==> src/rtl/rst_seq_pkg.sv <==
// rtl/rst_seq_pkg.sv - shared state encoding and width helper for the reset sequencer
//
// Contents:
//   seq_state_e : 3-bit sequencer state encoding (RESET..ERROR)
//   idx_w()     : width of a domain index, never less than 1 bit
package rst_seq_pkg;

    typedef enum logic [2:0] {
        S_RESET    = 3'd0,
        S_HOLD     = 3'd1,
        S_WAIT_ACK = 3'd2,
        S_GAP      = 3'd3,
        S_READY    = 3'd4,
        S_ERROR    = 3'd5
    } seq_state_e;

    function automatic int idx_w(input int num_domains);
        return (num_domains > 2) ? $clog2(num_domains) : 1;
    endfunction

endpackage

==> src/rtl/rst_seq_ctrl_sync.sv <==
// rtl/rst_seq_ctrl_sync.sv - reset synchronizer with async assert and sync de-assert
//
// Ports:
//   clk      : clock the release is synchronized to
//   rst_n    : raw asynchronous active-low reset
//   rst_sync : synchronized reset-release level (1 = released)
module rst_sync #(
    parameter int SYNC_STAGES = 2
) (
    input  logic clk,
    input  logic rst_n,
    output logic rst_sync
);

    logic [SYNC_STAGES-1:0] sync_q;

    // A 1 is shifted in after release; assertion clears the whole chain at once.
    always_ff @(posedge clk or negedge rst_n) begin
        if (!rst_n) begin
            sync_q <= '0;
        end else begin
            sync_q <= {sync_q[SYNC_STAGES-2:0], 1'b1};
        end
    end

    assign rst_sync = sync_q[SYNC_STAGES-1];

endmodule

==> src/rtl/rst_seq_ctrl.sv <==
// rtl/rst_seq_ctrl.sv - ordered reset release of NUM_DOMAINS domains with ack timeout
//
// Ports:
//   sys_clk     : single clock, rising edge
//   sys_resetn  : raw asynchronous active-low reset
//   sw_rst_req  : one-cycle request for a full re-sequence (ignored in RESET)
//   dom_ack     : per-domain init-done level
//   dom_resetn  : per-domain active-low reset, released in ascending order
//   sys_ready   : all domains released and acknowledged
//   timeout_err : sticky ack-timeout flag
//   err_domain  : index of the domain that timed out
//   seq_state   : current sequencer state
module rst_seq_ctrl
    import rst_seq_pkg::*;
#(
    parameter int SYNC_STAGES = 2,
    parameter int NUM_DOMAINS = 3,
    parameter int HOLD_CYCLES = 16,
    parameter int STEP_CYCLES = 8,
    parameter int ACK_TIMEOUT = 255,
    parameter int CNT_W       = 8,
    parameter int IDX_W       = idx_w(NUM_DOMAINS)
) (
    input  logic                   sys_clk,
    input  logic                   sys_resetn,
    input  logic                   sw_rst_req,
    input  logic [NUM_DOMAINS-1:0] dom_ack,
    output logic [NUM_DOMAINS-1:0] dom_resetn,
    output logic                   sys_ready,
    output logic                   timeout_err,
    output logic [IDX_W-1:0]       err_domain,
    output logic [2:0]             seq_state
);

    localparam logic [CNT_W-1:0] HOLD_LAST = CNT_W'(HOLD_CYCLES - 1);
    localparam logic [CNT_W-1:0] STEP_LAST = CNT_W'(STEP_CYCLES - 1);
    localparam logic [CNT_W-1:0] ACK_LAST  = CNT_W'(ACK_TIMEOUT - 1);
    localparam logic [IDX_W-1:0] IDX_LAST  = IDX_W'(NUM_DOMAINS - 1);

    logic             rst_sync_q;
    seq_state_e       state;
    logic [CNT_W-1:0] cnt;
    logic [IDX_W-1:0] idx;
    logic [IDX_W-1:0] idx_next;

    assign idx_next  = idx + 1'b1;
    assign seq_state = state;

    rst_sync #(
        .SYNC_STAGES (SYNC_STAGES)
    ) u_rst_sync (
        .clk      (sys_clk),
        .rst_n    (sys_resetn),
        .rst_sync (rst_sync_q)
    );

    // One counter serves HOLD, GAP and WAIT_ACK; every state change clears it
    // so each phase counts from 0 on its entry edge.
    always_ff @(posedge sys_clk or negedge sys_resetn) begin
        if (!sys_resetn) begin
            state       <= S_RESET;
            cnt         <= '0;
            idx         <= '0;
            dom_resetn  <= '0;
            sys_ready   <= 1'b0;
            timeout_err <= 1'b0;
            err_domain  <= '0;
        end else if (sw_rst_req && state != S_RESET) begin
            state       <= S_HOLD;
            cnt         <= '0;
            idx         <= '0;
            dom_resetn  <= '0;
            sys_ready   <= 1'b0;
            timeout_err <= 1'b0;
            err_domain  <= '0;
        end else begin
            case (state)
                S_RESET: begin
                    if (rst_sync_q) begin
                        state <= S_HOLD;
                        cnt   <= '0;
                        idx   <= '0;
                    end
                end
                S_HOLD: begin
                    if (cnt == HOLD_LAST) begin
                        state           <= S_WAIT_ACK;
                        cnt             <= '0;
                        dom_resetn[idx] <= 1'b1;
                    end else begin
                        cnt <= cnt + 1'b1;
                    end
                end
                S_WAIT_ACK: begin
                    // Ack is checked first so it wins over a same-edge timeout.
                    if (dom_ack[idx]) begin
                        cnt <= '0;
                        if (idx == IDX_LAST) begin
                            state     <= S_READY;
                            sys_ready <= 1'b1;
                        end else begin
                            state <= S_GAP;
                        end
                    end else if (cnt == ACK_LAST) begin
                        state       <= S_ERROR;
                        cnt         <= '0;
                        dom_resetn  <= '0;
                        sys_ready   <= 1'b0;
                        timeout_err <= 1'b1;
                        err_domain  <= idx;
                    end else begin
                        cnt <= cnt + 1'b1;
                    end
                end
                S_GAP: begin
                    if (cnt == STEP_LAST) begin
                        state                <= S_WAIT_ACK;
                        cnt                  <= '0;
                        idx                  <= idx_next;
                        dom_resetn[idx_next] <= 1'b1;
                    end else begin
                        cnt <= cnt + 1'b1;
                    end
                end
                S_READY: begin
                    // Terminal until sw_rst_req or async reset; acks are ignored.
                end
                S_ERROR: begin
                    // Terminal until sw_rst_req or async reset.
                end
                default: begin
                    state <= S_RESET;
                    cnt   <= '0;
                end
            endcase
        end
    end

endmodule

==> config.mk <==
export PLATFORM = asap7
export DESIGN_NAME = rst_seq_ctrl
export DESIGN_NICKNAME = d
export VERILOG_FILES = /design/src/rtl/rst_seq_pkg.sv /design/src/rtl/rst_seq_ctrl_sync.sv /design/src/rtl/rst_seq_ctrl.sv
export SDC_FILE = /design/constraint.sdc
export NUM_CORES = 1
export LEC_CHECK = 0
export ABC_AREA = 1
export BUFFER_PORTS_ARGS = -buffer_cell BUFx4_ASAP7_75t_R
export CORE_MARGIN = 2
export CORE_UTILIZATION = 54
export CORNER = TC
export CTS_BUF_LIST = BUFx16f_ASAP7_75t_R
export DETAILED_ROUTE_END_ITERATION = 6
export PLACE_DENSITY_LB_ADDON = 0.08
export SLEW_MARGIN = 20
export SYNTH_ARGS = -nofsm -noshare
export SYNTH_HDL_FRONTEND = slang
export SYNTH_SLANG_ARGS = --single-unit
==> constraint.sdc <==
# times in ps, capacitances in fF
create_clock -name sys_clk -period 290 [get_ports sys_clk]
set_clock_uncertainty 10 [all_clocks]
set_input_delay 58 -clock sys_clk [delete_from_list [all_inputs] [get_ports sys_clk]]
set_output_delay 58 -clock sys_clk [all_outputs]
set_load 0.5 [all_outputs]
Word level (Yosys, flattened, before mapping):

Index checks and enable logic that the tools add are counted.

* register bits after elaboration: 22
* bits in latches: 0
* RAM bits: 0
* memory bits (read-only): 0
* logic and storage cells: 95
* memories kept: 0

* add/sub/neg operators: 2
* $mul: 0
* divide/modulo/power cells: 0
* order comparisons: 4
* equality and inequality tests: 18
* shift-type cells: 0
* muxes and demuxes: 44
* bitwise logic cells: 2
* reduce and logical (&&, ||, !) cells: 17

Operators with widths (count)
* $mux W8: 6
* $pmux W8 S5: 1
* $mux W3: 12
* $pmux W3 S5: 1
* $mux W2: 7
* $mux W1: 12
* $ne A3 B3 Y1 const B: 4
* $reduce_and A5 Y1: 2
* $pmux W3 S3: 1
* $reduce_and A3 Y1: 3
* $reduce_bool A3 Y1: 3
* $add A8 B1 Y8 const B: 1
* $eq A8 B3 Y1 const B: 1
* $eq A8 B4 Y1 const B: 1
* $eq A8 B8 Y1 const B: 1
* $eq A3 B2 Y1 const B: 2
* $eq A3 B3 Y1 const B: 2
* $lt A2 B3 Y1 const B: 2
* $ne A3 B2 Y1 const B: 2
* $or A3 B3 Y3: 2
* $demux W1 S2: 2
* $ge A2 B1 Y1 const B: 2
* $ne A4 B4 Y1 const B: 1
* $pmux W2 S2: 1
* 12 further kinds: 15

Longest topological paths before layout:

Gate-level depths: netlist (run 1).

* word-level depth: 9
* depth in mapped cells: 9
* mapped depth without buffers: 9

Cells and area by module:

From an unflattened synthesis (run 1), not the netlist that was laid out.

* cells, all modules: 211
* area total of the unflattened synthesis: 26.142 µm²

By module, submodules not included
* rst_seq_ctrl: times used 1, cells each 206, area an instance 25.194 µm², sequential area each 7.582 µm²
* rst_sync: times used 1, cells each 5, area an instance 0.948 µm², sequential area each 0.758 µm²

Least setup slack after synthesis (run 1):

Ideal clock, no wire load.

* kind: reg2reg
* start point: register state[2] (netlist: seq_state[2])
* end point: register state[2] (netlist: seq_state[2])
* setup time: 23.3 ps
* arrival time: 262.9 ps
* slack: -6.2 ps
* cell stages (with the launch flop): 8
* buffers on the path: 0
* clock period less this slack: 296.2 ps
* cell sequence: DFFASRHQNx1 > NAND2x2 > NOR2x2 > AOI21x1 > OAI21x1 > AOI21x1 > INVx1 > OAI21x1

* cells in the longest elaborated chain, start to end: 4
* elaborated cells between the ends (all ways): 17
* those cells by class: eq/ne: 10; mux: 2; reduce/logical: 5

Ends and longest elaborated chain
* start, declared: line rst_seq_ctrl.sv:41 `seq_state_e state;`
* start signal, assigned: line rst_seq_ctrl.sv:61 `state <= S_RESET;`
* start signal, assigned: line rst_seq_ctrl.sv:69 `state <= S_HOLD;`
* start signal, assigned: line rst_seq_ctrl.sv:80 `state <= S_HOLD;`
* $eq A3 B3 Y1 or $reduce_bool A3 Y1 (tied branches): line rst_seq_ctrl.sv:77, rst_seq_ctrl.sv:68
* $reduce_or A2 Y1 (no source line) or $logic_and A1 B1 Y1 (tied branches)
* $pmux W3 S5, or another cell as far along: line rst_seq_ctrl.sv:77 `case (state)`
* $mux W3 or $reduce_and A5 Y1 (tied branches)

Parallel ways exist; a longest one is shown, timed or not.
A chain may end at the register's enable or synchronous reset.

Final worst setup path (run 1):

* start point: register cnt[0]
* end point: register dom_resetn[2]

* cells in the longest elaborated chain, start to end: 3
* elaborated cells between the ends (all ways): 7
* those cells by class: eq/ne: 6; reduce/logical: 1

Ends and longest elaborated chain
* start, declared: line rst_seq_ctrl.sv:42 `logic [CNT_W-1:0] cnt;`
* start signal, assigned: line rst_seq_ctrl.sv:91 `cnt <= cnt + 1'b1;`
* start signal, assigned: line rst_seq_ctrl.sv:112 `cnt <= cnt + 1'b1;`
* start signal, assigned: line rst_seq_ctrl.sv:122 `cnt <= cnt + 1'b1;`
* $eq A8 B3 Y1, or another cell as far along: line rst_seq_ctrl.sv:116 `if (cnt == STEP_LAST) begin`
* $ne A3 B3 Y1 (no source line)
* $reduce_and A5 Y1 (no source line) *
* end signal, assigned by index: line rst_seq_ctrl.sv:89 `dom_resetn[idx] <= 1'b1;`
* end signal, assigned: line rst_seq_ctrl.sv:107 `dom_resetn <= '0;`
* end signal, assigned by index: line rst_seq_ctrl.sv:120 `dom_resetn[idx_next] <= 1'b1;`
* end, declared: line rst_seq_ctrl.sv:28 `output logic [NUM_DOMAINS-1:0] dom_resetn,`

Every way passes the cells marked *; elsewhere a longest branch is shown, timed or not.

==> flow_metrics.tcl, run 1 <==
set metrics [dict create \
    status "completed" \
    finalWorstSetupSlack_ps 9.860 \
    synthesis.area_um2 24.51 \
    tightest_slew_ps 62.97 \
    dp_worst_setup_slack_ps 4.198 \
    final_hold_viol_count 0 \
    m2_usage_pct 11.66 \
    portBuffers 15 \
    synth_area_per_cell_um2 0.1244 \
    synth.most_common_cell "NAND2x1" \
    async_reset_ff_share_pct 100.0 \
    grt_usage_pct 5.313 \
    path_max_fanout 4 \
    yosys_warnings 1 \
    via_count 1850 \
    power_uw 610.7 \
    power_frac_seq_pct 17.8 \
    dpl.hpwl_um 405.4 \
    max-cap-violations 0 \
    criticalPathCategory "flip-flop to flip-flop" \
    gp_congestion 0.5538 \
    wire_per_inst_um 1.596 \
    die_h_um 10.74 \
    cp.arrival_ps 290 \
    grt_max_degree 23 \
    viasPerCell 6.026 \
    relSlewSlack_pct 80.32 \
    power.leakage_nw 23.92 \
    synth_top_area_share_pct 34.03 \
    cts_sinks 22 \
    coreArea_um2 43.04 \
    clk_latency_ps 37 \
    p_comb_share_pct 64.7 \
    area_delta_synth_final_pct 27.78 \
    die_area_um2 115.3 \
    io_pins 16 \
    sw_frac_of_total_pct 48.01 \
    grt_pass1_vias 1748 \
    ys_ff_latch 22 \
    initial_core_util_pct 56.94 \
    cts_resized 0 \
    num-nets-final 266 \
    worst_hold_path_type "input pin to async pin" \
    grt.busiest_layer "M2" \
    clock_power_share_pct 17.4 \
    antenna_cells 0 \
    period_minus_slack_ps 280.1 \
    grt_first_pass_wirelength_um 795 \
    use_m4_pct 1.460 \
    rsz0062_at_grt "no" \
    h-tree-depth 1 \
    cts_tree "done" \
    setup_viol 0 \
    fmax_mhz 3570 \
    finalMaxSlewViolations 0 \
    overflow 0 \
    yosys-top-cells-count "NAND2x1 (31), INVx1 (29), NOR2x1 (29)" \
    crit_path_end_kind "flip-flop" \
    cts-root-buf "BUFx16f" \
    drive_above_1_share_pct 23.17 \
    clkTransAtPathRegs_ps 11 \
    cts_buffer_depth 2 \
    synth-main-ff-cell "DFFASRHQNx1" \
    p_int_uw 317.4 \
    ys_seq_area_share_pct 34.03 \
    nFillCells 233 \
    ys_types 26 \
    wl_um 490 \
    ir_worst_vdd_mv 5.332 \
    syn_inst 197 \
    power_switching_uw 293.2 \
    cts_buffers 3 \
    drc 0 \
    grtUsagem3_pct 11.08 \
    synth_top_area_cell "DFFASRHQNx1" \
    drt_iter0_drc 28 \
    cp.required_ps 300 \
    drtAntennaViolNets 0 \
    yosys-top-cells-area "DFFASRHQNx1 (34%), NAND2x1 (11%), NOR2x1 (10%)" \
    die_x_um 10.74 \
    fin_crit_sh_pct 96.60 \
    setup.worst_path.start_class "flip-flop" \
    rows 24 \
    drtPass1Iterations 3 \
    power_density_mw_per_mm2 19500 \
]
[cell families after synthesis]
group,Yosys count,synth area share (%)
AO/OA/AOI/OAI,50,23.91
flip-flops,22,34.03
buffers and inverters,36,7.198
AND/OR/NAND/NOR,85,32.72
other,1,0.1785
XOR/XNOR,3,1.963
[layout by cell type, fill, tap and decap left out, types with 2 or more instances in the layout]
master / n
AO21x1: 8
XOR2x2: 2
OAI21x1: 18
INVx1: 29
AND2x2: 5
TIEHIx1: 23
OR3x1: 5
AOI21x1: 13
BUFx4: 15
AND3x1: 4
OAI22x1: 9
BUFx3: 22
INVx3: 2
NAND2x1: 31
NOR2x1: 29
BUFx16f: 3
INVx2: 4
DFFASRHQNx1: 22
NAND3x1: 5
[stage by stage]
step	hold slack, ps	utilization [%]	setup TNS, ps	instance area [um^2]	std cells
floorplan	26.84	-	-8.922	25.47	219
global placement	37.62	69.58	0	29.95	299
detailed placement	37.67	69.58	0	29.95	299
CTS	20.90	71.95	0	30.97	303
global route	19.46	72.76	0	31.32	307
finish	17.90	72.76	0	31.32	307
[timing repair]
action,CTS,global route
hold buffers,0,0
endpoints found under the setup margin,0,7
setup buffers,0,4
[path summary, 6_finish.rpt]
| kind | slack [ps] | to | depth (start not counted) | startpoint |
|---|---|---|---|---|
| setup / recovery | 10 | dom_resetn[2] | 9 | cnt[0] |
| hold / removal | 18 | err_domain[0] | 1 | sys_resetn |
| setup reg to reg | 10 | dom_resetn[2] | 9 | cnt[0] |
| hold reg to reg | 37 | u_rst_sync.sync_q[1] | 1 | u_rst_sync.sync_q[0] |
| max in group asynchronous | 234 | seq_state[0] | 1 | sys_resetn |
| min in group sys_clk | 37 | u_rst_sync.sync_q[1] | 1 | u_rst_sync.sync_q[0] |
[final cells by class]
cell class | instances | area [um^2] | share of cell area [%]
clock buffers | 3 | 0.9623 | 3.073
clock inverters | 1 | 0.05832 | 0.1862
inverters | 34 | 1.589 | 5.074
multi-input cells | 138 | 14.36 | 45.86
flip-flops and latches | 22 | 8.340 | 26.63
well taps | 48 | 1.400 | 4.469
tie cells | 23 | 1.006 | 3.212
repair buffers | 38 | 3.601 | 11.50
[critical path: stages, from the launching register on]
cell	delay, ps
DFFASRHQNx1	70
INVx1	28
NOR2x1	16
NAND2x1	20
NOR2x1	20
INVx1	14
NOR2x1	22
OAI21x1	29
OAI21x1	16
NAND2x1	16
[power groups by stage]
stage / logic, mW / clock network [mW] / registers (mW)
6_report: 0.395 / 0.106 / 0.109
5_1_grt: 0.413 / 0.111 / 0.110
4_1_cts: 0.385 / 0.107 / 0.110
3_5_place_dp: 0.383 / 0 / 0.112
3_3_place_gp: 0.379 / 0 / 0.111
2_1_floorplan: 0.287 / 0 / 0.113
[flip-flops by register name, indices dropped and copies added, names as in the netlist]
register and count:
sys_ready 1, cnt 8, timeout_err 1, dom_resetn 3, seq_state 3, err_domain 2, u_rst_sync.sync_q 2, idx 2
[layer usage]
layer	wire [um]	vias up
M2	182	1026
M4	44	11
M1	-	732
M6	0	0
M3	248	81
M7	0	-
M5	14	0
Note: power is estimated with default switching activity, not from simulation.
==> run 2: changes to the inputs <==
--- a/config.mk
+++ b/config.mk
@@ -7,4 +7,5 @@
 export LEC_CHECK = 0
 export ABC_AREA = 1
+export ABC_CLOCK_PERIOD_IN_PS = 290
 export BUFFER_PORTS_ARGS = -buffer_cell BUFx4_ASAP7_75t_R
 export CORE_MARGIN = 2
==> constraint.sdc (replaced) <==
# times in ps, capacitances in fF
create_clock -name sys_clk -period 290 [get_ports sys_clk]
set_clock_uncertainty 10 [all_clocks]
set_input_delay 14.5 -clock sys_clk [delete_from_list [all_inputs] [get_ports sys_clk]]
set_output_delay 14.5 -clock sys_clk [all_outputs]
set_load 0.5 [all_outputs]
==> flow_metrics.tcl, run 2 (synthesized netlist as in run 1, its figures left out) <==
set metrics [dict create \
    setup_viol 0 \
    period_minus_slack_ps 280.1 \
    wire_per_inst_um 1.592 \
    grt_first_pass_wirelength_um 799 \
    num-nets-final 268 \
    die_h_um 10.74 \
    tightest_slew_ps 100.6 \
    stdcell_area_um2 31.46 \
    rows 24 \
    fin_crit_sh_pct 96.60 \
    crit_family "simple AND/OR/NAND/NOR gates" \
    die_x_um 10.74 \
    dp.cells 299 \
    finalMaxSlewViolations 0 \
    rsz0062_at_grt "no" \
    cts_buffers 3 \
    worst_hold_path_type "input pin to flip-flop" \
    wl_um 492 \
    initial_core_util_pct 56.94 \
    p_comb_share_pct 64.7 \
    cp.arrival_ps 290 \
    largest_reg_flops 8 \
    overflow 0 \
    sw_frac_of_total_pct 48.00 \
    power_density_mw_per_mm2 19430 \
    cp_slowest_stage_delay_ps 70 \
    portBuffers 15 \
    worstReg2RegStart "cnt[0]" \
    mostFrequentLayoutCells "NAND2x1 (31), INVx1 (29), NOR2x1 (29)" \
    power_switching_uw 293.4 \
    final_cells 309 \
    drtAntennaViolNets 0 \
    crit_path_frequent_cell "NOR2x1" \
    crit_path_end_kind "flip-flop" \
    grt_usage_pct 5.338 \
    power.leakage_nw 24.06 \
    ir_worst_vdd_mv 5.331 \
    h-tree-depth 1 \
    via_count 1844 \
    min_to "seq_state[2]" \
    drtPass1Iterations 3 \
    coreArea_um2 43.04 \
    critPathBufInv 2 \
    die_area_um2 115.3 \
    antenna_cells 0 \
    cts_sinks 22 \
    grt_pass1_vias 1760 \
    p_int_uw 317.8 \
    min_from "sw_rst_req" \
    path_max_fanout 4 \
    drc 0 \
    io_pins 16 \
    reg2reg_slack_ps 10 \
    slowest_stage "DFFASRHQNx1" \
    cp.required_ps 300 \
    viasPerCell 5.968 \
    area_delta_synth_final_pct 28.38 \
    placed_area_um2 29.95 \
    drt_iter0_drc 29 \
    clkTransAtPathRegs_ps 11 \
    gp_congestion 0.5538 \
    hold_depth 3 \
    cts_buffer_depth 2 \
    crit_path_cell_trace "INVx1 -> NOR2x1 -> NAND2x1 -> NOR2x1 -> INVx1 -> NOR2x1 -> OAI21x1 -> OAI21x1 -> NAND2x1" \
    status "completed" \
    clock_power_share_pct 17.4 \
    cts-root-buf "BUFx16f" \
    final_common_cell "NAND2x1" \
    dpl.hpwl_um 405.4 \
    fin_util_pct 73.10 \
    regToRegEndpoint "dom_resetn[2]" \
    criticalPathCategory "flip-flop to flip-flop" \
    cts_tree "done" \
    setup.worst_path.start_class "flip-flop" \
    fmax_mhz 3570 \
    final_hold_viol_count 0 \
    drive_above_1_share_pct 23.75 \
    clk_latency_ps 37 \
    max-cap-violations 0 \
    largest-register "cnt" \
    r2r_cells 9 \
    power_frac_seq_pct 17.8 \
    grt_max_degree 23 \
    relSlewSlack_pct 68.56 \
]
==> run 2: area by class of cell <==
type                    count  area [um^2]
clock buffers               3       0.9623
clock inverters             1      0.05832
fillers                   235        11.58
inverters                  34        1.589
multi-input cells         138        14.36
flip-flops and latches     22        8.340
well taps                  48        1.400
tie cells                  23        1.006
repair buffers             40        3.747
==> run 2: how the worst max path moves through the flow <==
stage / startpoint / end / slack (ps) / cells past startpoint
after floorplan: seq_state[0] / seq_state[2] / -6 / 7
after global placement: cnt[0] / timeout_err / 12 / 9
after detailed placement: seq_state[0] / dom_resetn[2] / 4 / 8
after CTS: seq_state[0] / dom_resetn[2] / 7 / 8
after global routing: cnt[6] / dom_resetn[2] / 2 / 9
final: cnt[0] / dom_resetn[2] / 10 / 9
==> run 2: worst reg2reg max path, delay by kind of cell, from the launching register on <==
kind	cells	stage delay (ps)
AND/OR/NAND/NOR	5	95
flip-flops	1	70
AO/OA/AOI/OAI	2	46
buffers and inverters	2	42
==> run 2: metrics by stage <==
step                setup TNS [ps]  hold WS (ps)  power, mW  worst slack, ps
floorplan                   -8.922        -16.66     0.3998           -5.574
global placement                 0         15.92     0.4902            12.08
detailed placement               0         15.90     0.4944            4.198
CTS                              0         3.259     0.6034            6.580
global route                     0         2.633     0.6335            1.805
finish                           0         3.016     0.6112            9.853
==> run 2: power by group through the flow <==
stage,clock [mW],combinational [mW],sequential [mW]
after global placement,0,0.379,0.111
after floorplan,0,0.287,0.113
final,0.106,0.396,0.109
after detailed placement,0,0.383,0.112
after CTS,0.107,0.386,0.110
after global routing,0.111,0.413,0.110
==> run 2: metal layers <==
| layer | vias up | global-route usage [%] | wire [um] |
|---|---|---|---|
| M7 | - | 0 | 0 |
| M4 | 11 | 1.460 | 43 |
| M2 | 1020 | 11.66 | 184 |
| M1 | 736 | - | - |
| M3 | 77 | 11.19 | 251 |
| M5 | 0 | 1.465 | 14 |
| M6 | 0 | 0 | 0 |
==> run 2: timing repair <==
item,CTS,global route
hold buffers,2,0
gates resized for setup,0,0
endpoints found under the hold margin,22,0
endpoints found under the setup margin,0,7
setup buffers,0,4
